==> src/rtl/claw_step_driver_if.sv <==
// Bundle of the run-control and counter-strobe signals of claw_step_driver.
// Handshake: Start/Abort are level requests sampled on every rising clk edge;
// there is no ready/ack, and the result is observed on Busy/Done/Err.
// The slave modport is the driver and the master modport is its controller.
interface claw_step_driver_if;
  logic       Start;
  logic       Abort;
  logic       Cnt_10;
  logic       Add;
  logic       CntReset;
  logic       Busy;
  logic       Done;
  logic       Err;
  logic [3:0] Steps;

  modport master (
    output Start, Abort, Cnt_10,
    input  Add, CntReset, Busy, Done, Err, Steps
  );

  modport slave (
    input  Start, Abort, Cnt_10,
    output Add, CntReset, Busy, Done, Err, Steps
  );
endinterface

==> src/rtl/claw_step_driver.sv <==
// claw_step_driver: steps a downstream decade counter by strobing Add until the
// counter reports its terminal count (Cnt_10). The counter is cleared first via
// CntReset. Abort cancels a run and clears the counter again.
// Optional macro STEP_SHADOW_CHECK_EN: compares the local Steps shadow count
// with Cnt_10 in CHECK and flags Err (then aborts) on disagreement.
// All outputs are registered and are decoded from the next state, so they line
// up with the state register. dbg_state exposes the FSM state.
module claw_step_driver #(
  parameter int ADD_HIGH = 4,
  parameter int ADD_LOW  = 4,
  parameter int RST_CYC  = 2
) (
  input  logic                 clk,
  input  logic                 Reset,
  claw_step_driver_if.slave    bus,
  output logic [2:0]           dbg_state
);

  typedef enum logic [2:0] {
    S_IDLE     = 3'd0,
    S_CLR      = 3'd1,
    S_PULSE_HI = 3'd2,
    S_PULSE_LO = 3'd3,
    S_CHECK    = 3'd4,
    S_DONE     = 3'd5,
    S_ABRT     = 3'd6
  } state_t;

  // Counters count down to zero, so each load is the duration minus one.
  localparam logic [7:0] HI_LOAD  = 8'(ADD_HIGH - 1);
  localparam logic [7:0] LO_LOAD  = 8'(ADD_LOW - 1);
  localparam logic [7:0] RST_LOAD = 8'(RST_CYC - 1);

  state_t     state;
  state_t     state_next;
  logic [7:0] cnt;
  logic [7:0] cnt_load;
  logic       cnt_zero;
  logic       add_q;
  logic       cnt_reset_q;
  logic       busy_q;
  logic       done_q;
  logic [3:0] steps_q;
  logic       run_start;
  logic       step_edge;

  assign cnt_zero  = (cnt == 8'd0);
  assign run_start = (state == S_IDLE) && (state_next == S_CLR);
  assign step_edge = (state == S_PULSE_HI) && (state_next == S_PULSE_LO);

`ifdef STEP_SHADOW_CHECK_EN
  logic shadow_err;
  logic err_q;
`endif

  // Next-state decode; Abort outranks every other exit of the active states.
  always_comb begin
    state_next = state;
`ifdef STEP_SHADOW_CHECK_EN
    shadow_err = 1'b0;
`endif
    case (state)
      S_IDLE: begin
        if (bus.Start && !bus.Abort) state_next = S_CLR;
      end
      S_CLR: begin
        if (bus.Abort)     state_next = S_ABRT;
        else if (cnt_zero) state_next = S_PULSE_HI;
      end
      S_PULSE_HI: begin
        if (bus.Abort)     state_next = S_ABRT;
        else if (cnt_zero) state_next = S_PULSE_LO;
      end
      S_PULSE_LO: begin
        if (bus.Abort)     state_next = S_ABRT;
        else if (cnt_zero) state_next = S_CHECK;
      end
      S_CHECK: begin
        if (bus.Abort) begin
          state_next = S_ABRT;
        end else begin
          if (bus.Cnt_10) state_next = S_DONE;
          else            state_next = S_PULSE_HI;
`ifdef STEP_SHADOW_CHECK_EN
          // Counter and shadow count disagree about reaching nine steps.
          if (bus.Cnt_10 != (steps_q == 4'd9)) begin
            shadow_err = 1'b1;
            state_next = S_ABRT;
          end
`endif
        end
      end
      S_DONE: begin
        state_next = S_IDLE;
      end
      S_ABRT: begin
        if (cnt_zero) state_next = S_IDLE;
      end
      default: begin
        state_next = S_IDLE;
      end
    endcase
  end

  // Duration to load into the cycle counter when entering a timed state.
  always_comb begin
    cnt_load = 8'd0;
    case (state_next)
      S_CLR, S_ABRT: cnt_load = RST_LOAD;
      S_PULSE_HI:    cnt_load = HI_LOAD;
      S_PULSE_LO:    cnt_load = LO_LOAD;
      default:       cnt_load = 8'd0;
    endcase
  end

  // State, cycle counter, and registered outputs decoded from the next state.
  always_ff @(posedge clk) begin
    if (Reset) begin
      state       <= S_IDLE;
      cnt         <= 8'd0;
      add_q       <= 1'b0;
      cnt_reset_q <= 1'b0;
      busy_q      <= 1'b0;
      done_q      <= 1'b0;
      steps_q     <= 4'd0;
    end else begin
      state <= state_next;
      if (state_next != state) cnt <= cnt_load;
      else if (!cnt_zero)      cnt <= cnt - 8'd1;

      add_q       <= (state_next == S_PULSE_HI);
      cnt_reset_q <= (state_next == S_CLR) || (state_next == S_ABRT);
      busy_q      <= (state_next == S_CLR) || (state_next == S_PULSE_HI) ||
                     (state_next == S_PULSE_LO) || (state_next == S_CHECK) ||
                     (state_next == S_ABRT);
      done_q      <= (state_next == S_DONE);

      if (run_start)                   steps_q <= 4'd0;
      else if (step_edge && steps_q != 4'd15) steps_q <= steps_q + 4'd1;
    end
  end

`ifdef STEP_SHADOW_CHECK_EN
  // Sticky mismatch flag, cleared only when a new run starts.
  always_ff @(posedge clk) begin
    if (Reset)           err_q <= 1'b0;
    else if (run_start)  err_q <= 1'b0;
    else if (shadow_err) err_q <= 1'b1;
  end
  assign bus.Err = err_q;
`else
  assign bus.Err = 1'b0;
`endif

  assign bus.Add      = add_q;
  assign bus.CntReset = cnt_reset_q;
  assign bus.Busy     = busy_q;
  assign bus.Done     = done_q;
  assign bus.Steps    = steps_q;
  assign dbg_state    = state;

endmodule
==> src/flat_wrapper.sv <==
// flat-port wrapper written by rule: the top's interface ports become plain ports
module claw_step_driver_flat 
#(
  parameter int ADD_HIGH = 4,
  parameter int ADD_LOW  = 4,
  parameter int RST_CYC  = 2
)
  (clk, Reset, dbg_state, bus_Start, bus_Abort, bus_Cnt_10, bus_Add, bus_CntReset, bus_Busy, bus_Done, bus_Err, bus_Steps);
  claw_step_driver_if bus_i ();
  input  logic clk;
  input  logic Reset;
  output logic [2:0] dbg_state;
  input wire logic [$bits(bus_i.Start)-1:0] bus_Start;
  input wire logic [$bits(bus_i.Abort)-1:0] bus_Abort;
  input wire logic [$bits(bus_i.Cnt_10)-1:0] bus_Cnt_10;
  output wire logic [$bits(bus_i.Add)-1:0] bus_Add;
  output wire logic [$bits(bus_i.CntReset)-1:0] bus_CntReset;
  output wire logic [$bits(bus_i.Busy)-1:0] bus_Busy;
  output wire logic [$bits(bus_i.Done)-1:0] bus_Done;
  output wire logic [$bits(bus_i.Err)-1:0] bus_Err;
  output wire logic [$bits(bus_i.Steps)-1:0] bus_Steps;
  assign bus_i.Start = bus_Start;
  assign bus_i.Abort = bus_Abort;
  assign bus_i.Cnt_10 = bus_Cnt_10;
  assign bus_Add = bus_i.Add;
  assign bus_CntReset = bus_i.CntReset;
  assign bus_Busy = bus_i.Busy;
  assign bus_Done = bus_i.Done;
  assign bus_Err = bus_i.Err;
  assign bus_Steps = bus_i.Steps;
  claw_step_driver #(.ADD_HIGH(ADD_HIGH), .ADD_LOW(ADD_LOW), .RST_CYC(RST_CYC)) u_core (.clk(clk), .Reset(Reset), .bus(bus_i), .dbg_state(dbg_state));
endmodule
==> config.mk <==
export PLATFORM = ihp-sg13g2
export DESIGN_NAME = claw_step_driver_flat
export DESIGN_NICKNAME = d
export VERILOG_FILES = /design/src/rtl/claw_step_driver_if.sv /design/src/rtl/claw_step_driver.sv /design/src/flat_wrapper.sv
export SDC_FILE = /design/constraint.sdc
export NUM_CORES = 1
export LEC_CHECK = 0
export ABC_AREA = 1
export BUFFER_PORTS_ARGS = -buffer_cell sg13g2_buf_2
export CAP_MARGIN = 20
export CORE_AREA = 18 18 82 85
export CTS_CLUSTER_SIZE = 4
export DETAILED_ROUTE_END_ITERATION = 12
export DIE_AREA = 0 0 100 103
export GPL_TIMING_DRIVEN = 0
export PLACE_DENSITY_LB_ADDON = 0.15
export REMOVE_ABC_BUFFERS = 1
export SETUP_SLACK_MARGIN = 0.02
export SLEW_MARGIN = 20
export SYNTH_ARGS = -nofsm -noshare
export SYNTH_HDL_FRONTEND = slang
export SYNTH_SLANG_ARGS = --single-unit
==> constraint.sdc <==
create_clock -name clk -period 3.7 [get_ports clk]
set_input_delay 0 -clock clk [delete_from_list [all_inputs] [get_ports clk]]
set_output_delay 0 -clock clk [all_outputs]
set_load 0.01 [all_outputs]
==> impl_metrics.env, run 1 <==
export IMPL_top_layer_used="Metal4"
export IMPL_vias_per_cell=5.41
export IMPL_grt_pass1_vias=959
export IMPL_clkTransAtPathRegs_ps=60
export IMPL_grt_pass1_wl_um=5200
export IMPL_slew_headroom_pct=88.5
export IMPL_end_kind="register"
export IMPL_drc=0
export IMPL_place_gp_congestion=0.471
export IMPL_cts_num_sinks=19
export IMPL_postCtsHoldBufs=0
export IMPL_setup_viol=0
export IMPL_wl_metal4_um=113
export IMPL_num_nets_final=181
export IMPL_cts_resized_gates=0
export IMPL_numCtsBuffers=5
export IMPL_metal2Wirelength_um=1570
export IMPL_crit_type="reg2reg"
export IMPL_start_util_pct=47.2
export IMPL_antenna_found_initial=0
export IMPL_yosysWarnings=1
export IMPL_drtAntennaViolNets=0
export IMPL_clk_path_buf_depth=2
export IMPL_ys_types=25
export IMPL_critical_path_max_fanout=8
export IMPL_tightest_slew_ps=290
export IMPL_crit_required_ps=3750
export IMPL_postCtsSetupBuffers=0
export IMPL_area_growth_pct=15.4
export IMPL_hold_class="in2reg"
export IMPL_synth_cells=138
export IMPL_nWellTaps=0
export IMPL_place_inst=169
export IMPL_wire_per_inst_um=17.1
export IMPL_cts_tree="built"
export IMPL_hold_slack_ps=33.4
export IMPL_vias=947
export IMPL_firstDrtPassIters=4
export IMPL_finalPower_uw=694
export IMPL_dieArea_um2=10300
export IMPL_drive_gt1_share_pct=16.0
export IMPL_hold_viol=0
export IMPL_fillers=245
export IMPL_drv_fanout=0
export IMPL_io_pin_count=17
export IMPL_synth_seq_cells=19
export IMPL_maxCapViolations=0
export IMPL_cp_arrival_ps=1690
export IMPL_p_leak_nw=121
export IMPL_setup_tns_ps=0
export IMPL_drt_iter0_markers=42
export IMPL_core_area_um2=4070
export IMPL_fmax_mhz=609
export IMPL_fin_crit_ps=1640
export IMPL_portBuffers=15
export IMPL_grt_max_degree=9
export IMPL_root_buffer="buf_2"
export IMPL_fin_crit_sh_pct=44.3
export IMPL_wl_um=3000
export IMPL_clkLatencyLatePin_ps=190
export IMPL_rsz0062_at_grt="false"
export IMPL_diodes=0
export IMPL_overflow=0
export IMPL_metal3_length_um=1310
export IMPL_syn_area_um2=1920
export IMPL_final_cell_mix="20 x inv_1, 20 x buf_2, 19 x dfrbpq_1, 19 x tiehi, 18 x nor2_1"
export IMPL_cts_htree_levels=2
export IMPL_hpwl_um=2390
export IMPL_die_w_um=100
export IMPL_status="finished clean"
export IMPL_critPathLaunchType="register"
export IMPL_avgSynthCellArea_um2=13.9
export IMPL_instances_no_fill=175
export IMPL_drv_slew=0
export IMPL_pwr_density_cell_nw_per_um2=313
export IMPL_grt_usage_pct=4.67
export IMPL_die_h_um=103
export IMPL_vdd_drop_max_mv=1.65
export IMPL_finClkSkew_ps=8.33
export IMPL_std_cell_rows=17
export IMPL_ys_seq_area_share_pct=48.4
-- worst paths after layout --
check | start | endpoint | slack [ps] | cells past startpoint
min reg2reg | u_core.cnt[7] | u_core.cnt[7] | 330 | 2
min | Reset | u_core.cnt[1] | 30 | 4
max reg2reg | u_core.cnt[0] | u_core.cnt[6] | 2060 | 10
max | u_core.cnt[0] | u_core.cnt[6] | 2060 | 10
-- layer usage --
layer	vias to the layer above	track usage (%)
Metal5	-	0
Metal4	0	0
Metal3	40	7.59
Metal2	402	11.4
Metal1	505	-
-- report_power, final --
| part | internal, mW | switching [mW] |
|---|---|---|
| Combinational | 0.101 | 0.162 |
| Sequential | 0.338 | 0.0197 |
| Clock | 0.0277 | 0.0451 |
-- cell usage after synthesis --
| cell | number | area, um2 |
|---|---|---|
| dfrbpq_1 | 19 | 931 |
| inv_1 | 19 | 103 |
| nor2_1 | 18 | 131 |
| nand2_1 | 14 | 102 |
| a21oi_1 | 12 | 109 |
| o21ai_1 | 10 | 90.7 |
| nor2b_1 | 9 | 81.6 |
| nor3_1 | 8 | 72.6 |
| nand3_1 | 7 | 63.5 |
| nand2_2 | 3 | 32.7 |
| nand2b_1 | 3 | 27.2 |
| buf_1 | 2 | 14.5 |
| xnor2_1 | 2 | 29.0 |
| a21oi_2 | 1 | 14.5 |
| a22oi_1 | 1 | 10.8 |
| and2_1 | 1 | 9.07 |
| buf_4 | 1 | 14.5 |
| inv_2 | 1 | 7.26 |
| nand4_1 | 1 | 10.9 |
| nor2_2 | 1 | 10.9 |
| nor2b_2 | 1 | 12.7 |
| nor3_2 | 1 | 16.3 |
| tiehi | 1 | 7.26 |
| tielo | 1 | 7.26 |
| xor2_1 | 1 | 14.5 |
-- state kept, by name, summed over array words and instances, names as in the netlist --
signal	count
u_core.bus.CntReset	1
u_core.bus.Steps	4
u_core.cnt	8
u_core.bus.Add	1
u_core.bus.Done	1
u_core.dbg_state	3
u_core.bus.Busy	1
-- kinds of logic (layout without fill, tap and decap cells) --
group | after synthesis | in the layout | share of synthesized area [%]
AO/OA/AOI/OAI | 24 | 24 | 11.7
other | 2 | 20 | 0.755
buffers and inverters | 23 | 42 | 7.26
AND/OR/NAND/NOR | 67 | 67 | 29.6
flip-flops | 19 | 19 | 48.4
XOR/XNOR | 3 | 3 | 2.26
-- worst max-delay path, cell delays in order, from the launching register on --
cell,delay [ps]
dfrbpq_1,210
nor2_2,110
nor2b_1,120
nand3_1,260
nand2_1,120
inv_2,50
a21oi_2,110
nand3_1,120
nand2_2,60
nand3_1,210
nor3_1,140
-- metrics by stage --
| stage | setup WS (ps) | utilization, % | area, um2 |
|---|---|---|---|
| 4_1_cts | 2030 | 54.5 | 2220 |
| 5_1_grt | 1830 | 54.5 | 2220 |
| 6_report | 2060 | 54.5 | 2220 |
| 3_5_place_dp | 2030 | 53.3 | 2170 |
| 2_1_floorplan | 2350 | - | 2020 |
| 3_3_place_gp | 2070 | 53.1 | 2160 |
-- layout make-up --
| cell class | count | area, um2 | share of cell area, % |
|---|---|---|---|
| clock buffers | 5 | 45.4 | 2.04 |
| clock inverters | 1 | 5.44 | 0.245 |
| inverters | 20 | 111 | 4.99 |
| multi-input cells | 94 | 838 | 37.8 |
| flip-flops and latches | 19 | 931 | 41.9 |
| tie cells | 20 | 145 | 6.54 |
| repair buffers | 16 | 143 | 6.46 |
Note: power is estimated with default switching activity, not from simulation.
==> run 2, diff against run 1 <==
- clock period: 3.7 -> 1.3 ns (I/O delays scaled with it)
==> run 2 against run 1 <==
  * The run now ends with negative setup slack unresolved
  * Largest cell class is now multi-input gates
  * Combinational power increased to 4.5 times the previous value
  * Final cell count grew 17%
  * Utilization up 9.4 points
  * Sequential cell count unchanged
  * Clock skew decreased by 2.0 ps
  * Via count up 15%
  * Routed wire length rose by 25%
  * Clock-buffer cell count is the same
==> impl_metrics.env, run 2 (synthesis gave the netlist of run 1 again) <==
export IMPL_status="finished with violations"
export IMPL_violations="negative setup slack"
export IMPL_die_w_um=100
export IMPL_rsz0062_at_grt="true"
export IMPL_crit_slowest_cell="dfrbpq_2"
export IMPL_fin_crit_sh_pct=111
export IMPL_metal2Wirelength_um=2120
export IMPL_drt_iter0_markers=87
export IMPL_hold_viol=0
export IMPL_metal3_length_um=1420
export IMPL_vias=1090
export IMPL_place_gp_congestion=0.471
export IMPL_postCtsHoldBufs=0
export IMPL_final_common_cell="buf_2"
export IMPL_wl_um=3760
export IMPL_finClkSkew_ps=6.30
export IMPL_finalWorstSetupSlack_ps=-142
export IMPL_largest_reg_flops=8
export IMPL_firstDrtPassIters=4
export IMPL_drive_gt1_share_pct=35.6
export IMPL_cts_tree="built"
export IMPL_dieArea_um2=10300
export IMPL_r2r_end="u_core.cnt[4]"
export IMPL_cp_num_buf_inv=2
export IMPL_start_util_pct=47.2
export IMPL_diodes=0
export IMPL_slowest_delay_ps=210
export IMPL_clk_path_buf_depth=2
export IMPL_grt_pass1_wl_um=6080
export IMPL_grt_usage_pct=5.53
export IMPL_area_growth_pct=35.3
export IMPL_end_kind="register"
export IMPL_vias_per_cell=5.32
export IMPL_r2r_start="u_core.cnt[4]"
export IMPL_drc=0
export IMPL_nWellTaps=0
export IMPL_clkLatencyLatePin_ps=190
export IMPL_num_nets_final=211
export IMPL_fin_area_um2=2600
export IMPL_wl_metal4_um=213
export IMPL_drtAntennaViolNets=0
export IMPL_p_leak_nw=102
export IMPL_grt_max_degree=9
export IMPL_io_pin_count=17
export IMPL_fin_crit_ps=1440
export IMPL_critical_path_max_fanout=4
export IMPL_cts_htree_levels=2
export IMPL_startpoint="u_core.cnt[4]"
export IMPL_finalPower_mw=2.41
export IMPL_worstRegToRegCells=12
export IMPL_cts_num_sinks=19
export IMPL_wire_per_inst_um=18.3
export IMPL_cp_arrival_ps=1520
export IMPL_grt_pass1_vias=1059
export IMPL_clkTransAtPathRegs_ps=60
export IMPL_crit_end="u_core.cnt[4]"
export IMPL_drv_slew=0
export IMPL_pwr_density_cell_nw_per_um2=928
export IMPL_numCtsBuffers=5
export IMPL_slew_headroom_pct=90.2
export IMPL_tightest_slew_ps=245
export IMPL_fillers=230
export IMPL_setup_viol=11
export IMPL_setup_tns_ps=-1160
export IMPL_core_area_um2=4070
export IMPL_final_cell_mix="25 x buf_2, 24 x buf_1, 19 x tiehi, 17 x inv_1, 14 x dfrbpq_1"
export IMPL_r2r_slack_ps=-140
export IMPL_hold_class="in2reg"
export IMPL_maxCapViolations=0
export IMPL_hpwl_um=2390
export IMPL_vdd_drop_max_mv=7.36
export IMPL_portBuffers=15
export IMPL_die_h_um=103
export IMPL_worstSetupPathDepth=12
export IMPL_root_buffer="buf_2"
export IMPL_critPathLaunchType="register"
export IMPL_fmax_mhz=694
export IMPL_cp_top_family="simple AND/OR/NAND/NOR gates"
export IMPL_crit_chain="nor2_2 -> nand2_2 -> nor2b_1 -> nand3_1 -> buf_2 -> a21oi_2 -> o21ai_1 -> nand2_1 -> nor2b_2 -> nand3_1 -> buf_4 -> a21oi_2"
export IMPL_std_cell_rows=17
export IMPL_crit_type="reg2reg"
export IMPL_placed_area_um2=2170
export IMPL_antenna_found_initial=0
export IMPL_drv_fanout=0
export IMPL_place_ws_ps=-366
export IMPL_crit_required_ps=1380
export IMPL_top_register="u_core.cnt"
export IMPL_overflow=0
run 2: cell type report:
type | count | area [um2] | share of cell area, %
multi-input cells | 94 | 965 | 37.1
flip-flops and latches | 19 | 940 | 36.1
clock buffers | 5 | 45.4 | 1.74
repair buffers | 46 | 385 | 14.8
clock inverters | 1 | 5.44 | 0.209
inverters | 20 | 116 | 4.46
tie cells | 20 | 145 | 5.58
run 2: where the power goes:
part           total, mW  switching (mW)  internal, mW
clock              0.206           0.127        0.0788
sequential          1.03          0.0588         0.969
combinational       1.18           0.650         0.531
total               2.41           0.835          1.58
run 2: through the flow:
step	cells	hold slack (ps)	util [%]
after floorplan	153	52.7	-
after global placement	168	197	53.1
after detailed placement	169	226	53.3
after CTS	199	18.1	60.4
after global routing	205	26.4	63.9
final	205	30.2	63.9
run 2: worst min-delay path, delay by kind of cell:
| family | cells | cell delay (ps) |
|---|---|---|
| buffers and inverters | 2 | 110 |
| AOI/OAI and AO/OA | 1 | 50 |
| and+or+nand+nor | 1 | 40 |
run 2: how the worst min path moves through the flow:
stage | from | endpoint | depth (start not counted)
2_1_floorplan | Reset | u_core.bus.Busy | 1
3_3_place_gp | Reset | u_core.bus.Busy | 2
3_5_place_dp | Reset | u_core.cnt[1] | 4
4_1_cts | Reset | u_core.cnt[1] | 4
5_1_grt | Reset | u_core.dbg_state[1] | 3
6_report | Reset | u_core.cnt[1] | 4
run 2: metal layers:
layer   part of all wire, %  track usage (%)  up-vias
Metal5                    0                0        -
Metal4                  5.7                0        0
Metal1                    -                -      567
Metal3                   38             8.14       47
Metal2                   56             14.6      476
run 2: timing repair:
| action | in CTS | in global routing |
|---|---|---|
| setup endpoints to repair | 12 | 17 |
| setup buffers | 24 | 11 |
| pin swaps | 9 | 8 |
| gates resized for setup | 18 | 25 |
| hold endpoints to repair | 0 | 0 |
